<file path="src/rtl/down_cnt_reload_if.sv">
// Control/status bundle for the programmable down-counter timer.
// The master drives commands and the period; the slave returns count, carry and busy.
interface down_cnt_reload_if #(
  parameter int unsigned W = 12
);
  logic         CE;
  logic         LOAD;
  logic [W-1:0] LOAD_VAL;
  logic         START;
  logic         STOP;
  logic         ONESHOT;
  logic [W-1:0] Q;
  logic         CO;
  logic         BUSY;

  modport master (
    output CE, LOAD, LOAD_VAL, START, STOP, ONESHOT,
    input  Q, CO, BUSY
  );

  modport slave (
    input  CE, LOAD, LOAD_VAL, START, STOP, ONESHOT,
    output Q, CO, BUSY
  );
endinterface

</file>
<file path="src/rtl/down_cnt_reload.sv">
// Programmable down-counter/timer with runtime period, periodic or one-shot mode,
// and a carry pulse on the CE tick where the count sits at zero.
module down_cnt_reload #(
  parameter int unsigned W            = 12,
  parameter int unsigned DEFAULT_LOAD = 3199
) (
  input  logic                  CLK,
  input  logic                  CLR,
  down_cnt_reload_if.slave      bus
);

  typedef enum logic [0:0] {
    ST_IDLE = 1'b0,
    ST_RUN  = 1'b1
  } state_t;

  localparam logic [W-1:0] ZERO_W = {W{1'b0}};
  localparam logic [W-1:0] ONE_W  = {{(W-1){1'b0}}, 1'b1};

  state_t       state_r;
  logic [W-1:0] q_r;
  logic [W-1:0] period_r;
  logic         mode_r;
  logic         busy_r;
  logic [W-1:0] eff_period_s;
  logic         at_zero_s;

  // A same-cycle LOAD bypasses into any START or reload happening in that cycle.
  assign eff_period_s = bus.LOAD ? bus.LOAD_VAL : period_r;
  assign at_zero_s    = (q_r == ZERO_W);

  assign bus.Q    = q_r;
  assign bus.BUSY = busy_r;
  assign bus.CO   = bus.CE & (state_r == ST_RUN) & at_zero_s & ~bus.STOP & ~bus.START;

  // Counter FSM: CLR first, then STOP > START > counting; LOAD updates the period regardless.
  always_ff @(posedge CLK) begin
    if (CLR) begin
      state_r  <= ST_IDLE;
      q_r      <= ZERO_W;
      period_r <= W'(DEFAULT_LOAD);
      mode_r   <= 1'b0;
      busy_r   <= 1'b0;
    end else begin
      if (bus.LOAD) begin
        period_r <= bus.LOAD_VAL;
      end
      if (bus.STOP) begin
        state_r <= ST_IDLE;
        busy_r  <= 1'b0;
      end else if (bus.START) begin
        q_r     <= eff_period_s;
        mode_r  <= bus.ONESHOT;
        state_r <= ST_RUN;
        busy_r  <= 1'b1;
      end else begin
        case (state_r)
          ST_RUN: begin
            if (bus.CE) begin
              if (!at_zero_s) begin
                q_r <= q_r - ONE_W;
              end else if (mode_r) begin
                state_r <= ST_IDLE;
                busy_r  <= 1'b0;
              end else begin
                q_r <= eff_period_s;
              end
            end
          end
          ST_IDLE: begin
            busy_r <= 1'b0;
          end
          default: begin
            state_r <= ST_IDLE;
            busy_r  <= 1'b0;
          end
        endcase
      end
    end
  end

endmodule

</file>
<file path="src/flat_wrapper.sv">
// flat-port wrapper written by rule: the top's interface ports become plain ports
module down_cnt_reload_flat 
#(
  parameter int unsigned W            = 12,
  parameter int unsigned DEFAULT_LOAD = 3199
)
  (CLK, CLR, bus_CE, bus_LOAD, bus_LOAD_VAL, bus_START, bus_STOP, bus_ONESHOT, bus_Q, bus_CO, bus_BUSY);
  down_cnt_reload_if #(.W(W)) bus_i ();
  input  logic CLK;
  input  logic CLR;
  input wire logic [$bits(bus_i.CE)-1:0] bus_CE;
  input wire logic [$bits(bus_i.LOAD)-1:0] bus_LOAD;
  input wire logic [$bits(bus_i.LOAD_VAL)-1:0] bus_LOAD_VAL;
  input wire logic [$bits(bus_i.START)-1:0] bus_START;
  input wire logic [$bits(bus_i.STOP)-1:0] bus_STOP;
  input wire logic [$bits(bus_i.ONESHOT)-1:0] bus_ONESHOT;
  output wire logic [$bits(bus_i.Q)-1:0] bus_Q;
  output wire logic [$bits(bus_i.CO)-1:0] bus_CO;
  output wire logic [$bits(bus_i.BUSY)-1:0] bus_BUSY;
  assign bus_i.CE = bus_CE;
  assign bus_i.LOAD = bus_LOAD;
  assign bus_i.LOAD_VAL = bus_LOAD_VAL;
  assign bus_i.START = bus_START;
  assign bus_i.STOP = bus_STOP;
  assign bus_i.ONESHOT = bus_ONESHOT;
  assign bus_Q = bus_i.Q;
  assign bus_CO = bus_i.CO;
  assign bus_BUSY = bus_i.BUSY;
  down_cnt_reload #(.W(W), .DEFAULT_LOAD(DEFAULT_LOAD)) u_core (.CLK(CLK), .CLR(CLR), .bus(bus_i));
endmodule
</file>
<file path="config.mk">
export PLATFORM = ihp-sg13g2
export DESIGN_NAME = down_cnt_reload_flat
export DESIGN_NICKNAME = d
export VERILOG_FILES = /design/src/rtl/down_cnt_reload_if.sv /design/src/rtl/down_cnt_reload.sv /design/src/flat_wrapper.sv
export SDC_FILE = /design/constraint.sdc
export NUM_CORES = 1
export LEC_CHECK = 0
export BUFFER_PORTS_ARGS = -buffer_cell sg13g2_buf_2
export CORE_MARGIN = 20
export CORE_UTILIZATION = 30
export CTS_BUF_LIST = sg13g2_buf_8
export DETAILED_ROUTE_END_ITERATION = 10
export GPL_TIMING_DRIVEN = 0
export PLACE_DENSITY = 0.54
export SLEW_MARGIN = 20
export SYNTH_ARGS = -nofsm -noshare
export SYNTH_HDL_FRONTEND = slang
export SYNTH_SLANG_ARGS = --single-unit
export TNS_END_PERCENT = 50
</file>
<file path="constraint.sdc">
create_clock -name CLK -period 1.4 [get_ports CLK]
set_clock_uncertainty 0.15 [all_clocks]
set_input_delay 0.21 -clock CLK [delete_from_list [all_inputs] [get_ports CLK]]
set_output_delay 0.21 -clock CLK [all_outputs]
set_load 0.005 [all_outputs]
</file>
==> results of run 1 <==
## cells in the mapped netlist (all sizes together)
| library cell | number |
|---|---|
| nor3 | 5 |
| or3 | 2 |
| nand4 | 1 |
| inv | 4 |
| a221oi | 2 |
| nand2b | 11 |
| nand3 | 5 |
| nor2 | 11 |
| nand2 | 16 |
| mux2 | 10 |
| nor4 | 5 |
| a21oi | 17 |
| and2 | 6 |
| nand3b | 1 |
| or2 | 2 |
| or4 | 2 |
| o21ai | 23 |
| tiehi | 1 |
| nor2b | 10 |
| dfrbpq | 27 |
| buf | 7 |
| a21o | 7 |
## per-stage QoR
stage | cells | TNS (ns) | util [%] | hold WS [ns] | instance area, µm²
final | 246 | 0 | 39.9 | 0.0917 | 3460
after global placement | 231 | -0.158 | 37.3 | 0.154 | 3230
after detailed placement | 237 | -0.421 | 37.8 | 0.152 | 3270
after global routing | 246 | -0.269 | 39.9 | 0.0889 | 3460
after CTS | 246 | 0 | 39.8 | 0.0853 | 3450
after floorplan | 201 | 0 | - | 0.143 | 2960
## cells in the final DEF, fill, tap and decap left out, types with 3 or more instances in the layout
cell type / synthesis / final
buf_2: 0 / 31
nor4_2: 1 / 4
o21ai_1: 23 / 23
dfrbpq_1: 27 / 26
nand2b_1: 11 / 11
nor2b_1: 10 / 10
nand3_1: 5 / 5
inv_1: 4 / 5
buf_1: 7 / 15
a21o_1: 7 / 7
tiehi: 1 / 27
nor2_1: 10 / 10
mux2_1: 10 / 10
a21oi_1: 17 / 17
and2_1: 6 / 6
nor3_1: 4 / 3
buf_8: 0 / 5
nand2_1: 16 / 16
## cells by family (layout without fill, tap and decap cells)
group           after synthesis  after routing  synth area share (%)
simple gates                 77             77                  25.4
flops                        27             27                  47.8
compound gates               49             49                  17.4
buf+inv                      11             56                  2.62
mux                          10             10                  6.55
other cells                   1             27                 0.262
## worst paths after layout
path	endpoint	slack, ns	cells past startpoint
setup / recovery	u_core.bus.Q[3]$_SDFFE_PP0P_	0.003	5
hold / removal	u_core.mode_r$_SDFFE_PP0P_	0.09	3
setup reg to reg	u_core.bus.Q[3]$_SDFFE_PP0P_	0.003	5
hold reg to reg	u_core.bus.BUSY$_SDFFE_PP0P_	0.15	2
## layer usage
| layer | up-vias | track usage [%] | routed length [µm] |
|---|---|---|---|
| Metal1 | 752 | - | - |
| Metal2 | 608 | 10.5 | 3060 |
| Metal3 | 19 | 8.23 | 2950 |
| Metal4 | 2 | 0 | 57 |
| Metal5 | - | 0 | 3 |
## critical path: cells and delay by family, from the launching register on
kind	cells	cell delay (ns)
flip-flops	1	0.23
AND/OR/NAND/NOR	2	0.42
AO/OA/AOI/OAI	3	0.48
## state kept, by name (all words and copies together), names as in the netlist
name             flops
u_core.state_r       1
u_core.bus.Q        12
u_core.mode_r        1
u_core.bus.BUSY      1
u_core.period_r     12
## what timing repair did
| action | 4_1_cts | 5_1_grt |
|---|---|---|
| pin swaps | 3 | 3 |
| setup buffers | 3 | 0 |
| setup endpoints to repair | 3 | 10 |
| gates resized for setup | 3 | 3 |
| endpoints found under the hold margin | 0 | 0 |
## final cells by class
class	count	area [µm²]	area share, %
multi-input cells	136	1410	40.6
flip-flops and latches	27	1320	38.3
repair buffers	39	339	9.80
tie cells	27	196	5.66
clock buffers	5	118	3.41
plain buffers	7	50.8	1.47
inverters	4	21.8	0.629
clock inverters	1	5.44	0.157
## power groups by stage
stage / clock network (W) / logic [W] / registers (W)
6_report: 0.000453 / 0.000294 / 0.00112
2_1_floorplan: 0 / 0.000190 / 0.00111
3_5_place_dp: 0 / 0.000279 / 0.00112
3_3_place_gp: 0 / 0.000275 / 0.00112
5_1_grt: 0.000490 / 0.000325 / 0.00112
4_1_cts: 0.000463 / 0.000293 / 0.00111
==> reports/qor.csv, run 1 <==
metric;value;unit
outcome;complete, no violations;
WP data required;1.28;ns
max-fanout violation count;0;
Seq pwr share;59.9;%
crit path kind;flop to flop;
CTS sink count;27;
Die W;136;µm
Final Setup Violations;0;
clock network power share;24.3;%
peak supply drop;4.94;mV
final net count;266;
CP max stage delay;0.28;ns
FMAX;716;MHz
residual DRC count;0;
Reg clk slew, reported paths;0.03;ns
Hold Violations, Final;0;
core area;8670;µm²
CP endpoint kind;flop;
final wirelength;6.07;mm
initial antenna violation count;0;
syn avg cell area;15.8;µm²
Iter 0 DRT Violations;57;
via count;1381;
largest net degree at the start of global routing;9;
Worst slew margin;89.6;%
Cells after Synth;175;
CP Launch Type;flop;
Mapped Area;2770;µm²
Place WS;-0.0756;ns
WL/cell;24.7;µm
Slew @ Worst Pin;0.262;ns
Final Max Slew Viols;0;
Die Ht;136;µm
Via density;5.61;
Worst setup startpoint;u_core.bus.Q[3]$_SDFFE_PP0P_;
CTS Hold Bufs;0;
global-route wire length before repair;9.22;mm
Synth area leader;dfrbpq_1;
internal power;0.00148;W
critical path arrival;1.27;ns
Synth cell types;25;
dominant cells by area after synthesis;dfrbpq_1, o21ai_1, mux2_1;
First-pass DRT Iterations;4;
Initial Utilization;32.0;%
I/O pins;33;
worst hold path startpoint;bus_ONESHOT;
Crit Path Max Fanout;5;
share of cells above drive strength 1;17.9;%
ANT nets after route;0;
pwr dens;538;nW/µm²
clock buffer depth;2;
I/O Buffers;30;
crit path cell chain;or4_1 > nor3_2 > a21oi_1 > a221oi_1 > a21o_1;
Max Cap Viol;0;
Ys Warns;1;
die area;18500;µm²
Critical-path top delay cell;or4_1;
n_diodes;0;
worst-skew pair later-pin latency;0.14;ns
worst hold path type;input pin to flop;
min setup slack post-route;0.00285;ns
Num CTS Buffers;5;
FP Rows;24;
CTS tree;built;
switching pwr;0.000379;W
All-Layer GR Usage;4.62;%
LEAKAGE;338;nW
Root Driver;buf_8;
via count of the first global-routing pass;1490;
Tap Cells;0;
layout overhead on the synthesized area;25.0;%
total power;0.00186;W
sequential element share of the synthesized area;47.8;%
RSZ-0062 raised after global routing;yes;
area share of the largest cell type after synthesis;47.8;%
post-detail-place hpwl;4.82;mm
Tmin final;1.40;ns
remaining global-route overflow;0;
post-synthesis register bit count;27;
sw frac;20.4;%
placer congestion estimate;0.484;
Comb pwr share;15.8;%
period utilisation layout;99.8;%
reg-to-reg critical path startpoint;u_core.bus.Q[3]$_SDFFE_PP0P_;
fillers;557;
H-tree depth;2;
Power figures use the tool's default switching activity.
==> run 2, diff against run 1 <==
--- a/config.mk
+++ b/config.mk
@@ -5,13 +5,14 @@
 export SDC_FILE = /design/constraint.sdc
 export NUM_CORES = 1
 export LEC_CHECK = 0
+export ABC_AREA = 1
 export BUFFER_PORTS_ARGS = -buffer_cell sg13g2_buf_2
 export CORE_MARGIN = 20
-export CORE_UTILIZATION = 30
+export CORE_UTILIZATION = 40
 export CTS_BUF_LIST = sg13g2_buf_8
 export DETAILED_ROUTE_END_ITERATION = 10
 export GPL_TIMING_DRIVEN = 0
-export PLACE_DENSITY = 0.54
+export PLACE_DENSITY = 0.66
 export SLEW_MARGIN = 20
 export SYNTH_ARGS = -nofsm -noshare
 export SYNTH_HDL_FRONTEND = slang
==> reports/qor.csv, run 2 <==
metric;value;unit
Tap Cells;0;
Comb pwr share;18.8;%
CP Launch Type;flop;
I/O Buffers;32;
Metal2 wire length;3.27;mm
ys flop type;dfrbpq_1;
global-route wire length before repair;10.0;mm
Final Setup Violations;15;
Hold Violations, Final;0;
fillers;419;
Worst slew margin;89.6;%
H-tree depth;2;
RSZ-0062 raised after global routing;yes;
min setup slack post-route;-0.238;ns
remaining global-route overflow;0;
sequential element share of the synthesized area;44.6;%
register area;1330;µm²
CP endpoint kind;flop;
Seq pwr share;57.0;%
CTS sink count;27;
period utilisation layout;117;%
largest net degree at the start of global routing;9;
synth cell count leaders;nand2_1, dfrbpq_1, o21ai_1, nor2_2, inv_1;
worst-skew pair later-pin latency;0.15;ns
switching pwr;0.000413;W
outcome;finished, violations left;
dominant cells by area after synthesis;dfrbpq_1, nand2_1, nor2_2;
Die Ht;126;µm
FF-to-FF End;u_core.bus.Q[6]$_SDFFE_PP0P_;
All-Layer GR Usage;5.76;%
sw frac;21.3;%
area share of the largest cell type after synthesis;44.6;%
Slew @ Worst Pin;0.261;ns
reg-to-reg slack, setup;-0.24;ns
ANT nets after route;0;
clock buffer depth;2;
crit path kind;flop to flop;
Synth cell types;25;
Initial Utilization;41.7;%
Final Max Slew Viols;0;
Root Driver;buf_8;
WL/cell;20.6;µm
most common cell after layout, fill and taps aside;nand2_1;
LEAKAGE;218;nW
critical path arrival;1.52;ns
Via density;5.16;
First-pass DRT Iterations;4;
Synth area leader;dfrbpq_1;
placer congestion estimate;0.495;
FMAX;610;MHz
Worst Setup EP;u_core.bus.Q[6]$_SDFFE_PP0P_;
footprint of the multi-input gates;1410;µm²
die area;15900;µm²
Max Cap Viol;0;
max-fanout violation count;0;
Cells after Synth;212;
Metal4 routed WL;241;µm
Num CTS Buffers;5;
I/O pins;33;
Ys Warns;1;
most frequent cells in the layout;nand2_1, buf_2, buf_1;
design area;3950;µm²
routed wl Metal3;2.80;mm
Iter 0 DRT Violations;75;
internal power;0.00152;W
final wirelength;6.31;mm
hold-critical path depth;2;
post-detail-place hpwl;4.73;mm
worst hold path type;input pin to flop;
post-synthesis register bit count;27;
layout overhead on the synthesized area;33.3;%
Reg2Reg Depth;12;
Reg clk slew, reported paths;0.03;ns
total power;0.00194;W
Place WS;-0.705;ns
Mapped Area;2960;µm²
final net count;324;
Die W;126;µm
Tmin final;1.64;ns
core area;7110;µm²
reg-to-reg critical path startpoint;u_core.bus.Q[2]$_SDFFE_PP0P_;
residual DRC count;0;
Final Core Density;55.6;%
Crit Path Max Fanout;4;
pwr dens;490;nW/µm²
n_diodes;0;
CTS tree;built;
hold slack;0.0831;ns
syn avg cell area;14.0;µm²
share of cells above drive strength 1;28.4;%
peak supply drop;4.32;mV
failing checks;negative setup slack;
Worst setup startpoint;u_core.bus.Q[2]$_SDFFE_PP0P_;
count leader, synth;nand2_1;
initial antenna violation count;0;
via count of the first global-routing pass;1609;
dpl cell area;3500;µm²
FP Rows;22;
via count;1579;
worst hold path startpoint;CLR;
clock network power share;24.2;%
WP data required;1.28;ns
==> run 2: final cells by class <==
class	instances	area share, %
inverter	22	3.45
timing repair buffer	60	15.5
tie	27	4.96
buffer	8	3.26
sequential	27	33.7
clock inverter	3	0.413
clock buffer	5	2.99
multi-input combinational	154	35.7
==> run 2: power by group through the flow <==
stage               registers (W)  clock network [W]  logic, W
floorplan                 0.00111                  0  0.000205
global placement          0.00111                  0  0.000285
detailed placement        0.00111                  0  0.000296
CTS                       0.00110           0.000487  0.000350
global route              0.00111           0.000509  0.000404
finish                    0.00110           0.000468  0.000364
==> run 2: layer usage <==
metal	track usage, %	vias to the layer above	part of all wire [%]
Metal5	0	-	0
Metal4	0.0599	0	3.8
Metal3	8.95	44	44
Metal2	14.8	677	52
Metal1	-	858	-
==> run 2: cell families (layout without fill, tap and decap cells) <==
group / count (synthesis) / count (layout) / synth area share, %
AND/OR/NAND/NOR: 123 / 123 / 36.7
buffers and inverters: 30 / 98 / 8.33
AO/OA/AOI/OAI: 28 / 28 / 8.63
flip-flops: 27 / 27 / 44.6
XOR/XNOR: 3 / 3 / 1.47
other: 1 / 27 / 0.245
==> run 2: per-stage QoR <==
stage	TNS, ns	cells
2_1_floorplan	-1.93	238
3_3_place_gp	-5.43	270
3_5_place_dp	-8.29	278
5_1_grt	-4.62	306
4_1_cts	-3.89	307
6_report	-2.93	306
==> run 2: what timing repair did <==
action,in CTS,in global routing
resized for setup,19,9
hold buffers,0,0
pin swaps,16,15
setup buffers,25,4
setup endpoints to repair,15,15
==> run 2: worst min path at each step <==
| stage | end |
|---|---|
| 2_1_floorplan | u_core.bus.Q[4]$_SDFFE_PP0P_ |
| 3_3_place_gp | u_core.bus.BUSY$_SDFFE_PP0P_ |
| 3_5_place_dp | u_core.mode_r$_SDFFE_PP0P_ |
| 4_1_cts | u_core.bus.Q[4]$_SDFFE_PP0P_ |
| 5_1_grt | u_core.bus.Q[4]$_SDFFE_PP0P_ |
| 6_report | u_core.bus.Q[4]$_SDFFE_PP0P_ |
==> run 2: worst max-delay path, cell delays in order, from the launching register on <==
cell	delay, ns
dfrbpq_2	0.19
inv_2	0.05
nand4_1	0.16
nor3_2	0.16
nand4_1	0.18
nor3_2	0.14
nor2_2	0.09
buf_8	0.09
buf_1	0.09
o21ai_1	0.05
nand2_1	0.08
nor2_2	0.07
nor2_2	0.03
==> run 3, diff against run 2 <==
--- a/config.mk
+++ b/config.mk
@@ -6,7 +6,7 @@
 export NUM_CORES = 1
 export LEC_CHECK = 0
 export ABC_AREA = 1
-export BUFFER_PORTS_ARGS = -buffer_cell sg13g2_buf_2
+export BUFFER_PORTS_ARGS = -buffer_cell sg13g2_buf_4
 export CORE_MARGIN = 20
 export CORE_UTILIZATION = 40
 export CTS_BUF_LIST = sg13g2_buf_8
==> reports/qor.csv, run 3 (synthesis results as in run 2) <==
metric;value;unit
CTS sink count;27;
period utilisation layout;129;%
critical path arrival;1.44;ns
Metal4 routed WL;308;µm
placer congestion estimate;0.495;
First-pass DRT Iterations;4;
CP endpoint kind;output pin;
core area;7110;µm²
final net count;333;
Die Ht;126;µm
peak supply drop;3.63;mV
I/O pins;33;
All-Layer GR Usage;5.97;%
crit path cell chain;inv_1 > nand4_1 > nor3_2 > buf_1 > nand3_1 > nor3_2 > nand2_1 > nor3_1 > buf_4;
Reg clk slew, reported paths;0.03;ns
via count;1651;
WL/cell;21.2;µm
most frequent cells in the layout;nand2_1, buf_1, buf_4;
residual DRC count;0;
H-tree depth;2;
Via density;5.24;
design area;4160;µm²
share of cells above drive strength 1;26.3;%
Critical-path top delay cell;dfrbpq_2;
Iter 0 DRT Violations;110;
Final Setup Violations;15;
Final Max Slew Viols;0;
pwr dens;473;nW/µm²
crit path kind;flop to output pin;
I/O Buffers;32;
CTS Hold Bufs;0;
critical path buffer and inverter count;3;
Top cell by count, worst path;nor3_2;
Worst slew margin;89.3;%
largest net degree at the start of global routing;9;
via count of the first global-routing pass;1589;
Slew @ Worst Pin;0.269;ns
Reg2Reg Depth;14;
reg-to-reg slack, setup;-0.39;ns
FP Rows;22;
routed wl Metal3;2.83;mm
outcome;finished, violations left;
min setup slack post-route;-0.399;ns
CP Launch Type;flop;
FMAX;556;MHz
layout overhead on the synthesized area;40.4;%
Max Cap Viol;0;
clock buffer depth;2;
Place WS;-0.714;ns
Crit Path Max Fanout;4;
RSZ-0062 raised after global routing;yes;
LEAKAGE;208;nW
Endpoint, Worst Hold;u_core.bus.Q[4]$_SDFFE_PP0P_;
final wirelength;6.69;mm
Metal2 wire length;3.55;mm
worst-skew pair later-pin latency;0.15;ns
max-fanout violation count;0;
Top delay family on crit path;simple AND/OR/NAND/NOR gates;
die area;15900;µm²
WP data required;1.04;ns
most common cell after layout, fill and taps aside;nand2_1;
CP max stage delay;0.18;ns
FF-to-FF End;u_core.bus.Q[6]$_SDFFE_PP0P_;
Die W;126;µm
dpl cell area;3680;µm²
n_diodes;0;
CTS tree;built;
Initial Utilization;41.7;%
Tap Cells;0;
fillers;417;
global-route wire length before repair;10.4;mm
Num CTS Buffers;5;
Hold Violations, Final;0;
reg-to-reg critical path startpoint;u_core.bus.Q[4]$_SDFFE_PP0P_;
post-detail-place hpwl;4.74;mm
Tmin final;1.80;ns
remaining global-route overflow;0;
failing checks;negative setup slack;
ANT nets after route;0;
Root Driver;buf_8;
worst hold path type;input pin to flop;
initial antenna violation count;0;
worst hold path startpoint;CLR;
hold-critical path depth;2;
==> run 3: worst max-delay path by stage <==
stage,startpoint,endpoint,slack (ns),depth (start not counted)
global route,u_core.bus.Q[0]$_SDFFE_PP0P_,u_core.bus.Q[10]$_SDFFE_PP0P_,-0.50,14
global placement,u_core.bus.Q[0]$_SDFFE_PP0P_,u_core.bus.Q[8]$_SDFFE_PP0P_,-0.43,10
finish,u_core.bus.Q[4]$_SDFFE_PP0P_,bus_CO,-0.40,9
CTS,u_core.bus.Q[1]$_SDFFE_PP0P_,bus_CO,-0.43,8
floorplan,u_core.bus.Q[0]$_SDFFE_PP0P_,u_core.bus.Q[5]$_SDFFE_PP0P_,-0.17,12
detailed placement,u_core.bus.Q[0]$_SDFFE_PP0P_,u_core.bus.Q[10]$_SDFFE_PP0P_,-0.71,13
==> run 3: layer usage <==
| metal | up-vias | share of wire, % | global-route usage, % |
|---|---|---|---|
| Metal5 | - | 0 | 0 |
| Metal3 | 61 | 42 | 8.95 |
| Metal2 | 716 | 53 | 15.5 |
| Metal4 | 0 | 4.6 | 0.299 |
| Metal1 | 874 | - | - |
==> run 3: repair_timing <==
action | CTS | global route
setup buffers | 25 | 7
setup endpoints to repair | 15 | 15
gates resized for setup | 17 | 3
pin swaps | 20 | 12
==> run 3: where the power goes <==
part	switching [W]	internal, W
clock network	0.000192	0.000271
registers	0.0000219	0.00108
logic	0.000205	0.000194
==> run 3: area by class of cell <==
class	count	area, µm²	share of cell area [%]
Sequential cell	27	1330	32.0
Buffer	8	120	2.88
Clock inverter	3	16.3	0.392
Inverter	22	132	3.18
Timing Repair Buffer	69	846	20.3
Tie cell	27	196	4.71
Multi-Input combinational cell	154	1400	33.7
Clock buffer	5	118	2.83
==> run 3: stage by stage <==
| step | TNS (ns) | power, W | util, % | std cells | hold slack (ns) |
|---|---|---|---|---|---|
| after floorplan | -1.93 | 0.00131 | - | 238 | 0.113 |
| after global placement | -5.51 | 0.00142 | 50.9 | 270 | 0.150 |
| after detailed placement | -8.35 | 0.00143 | 51.8 | 278 | 0.153 |
| after CTS | -5.78 | 0.00195 | 57.8 | 309 | 0.0591 |
| after global routing | -7.18 | 0.00205 | 58.6 | 315 | 0.0562 |
| final | -5.46 | 0.00197 | 58.6 | 315 | 0.0617 |
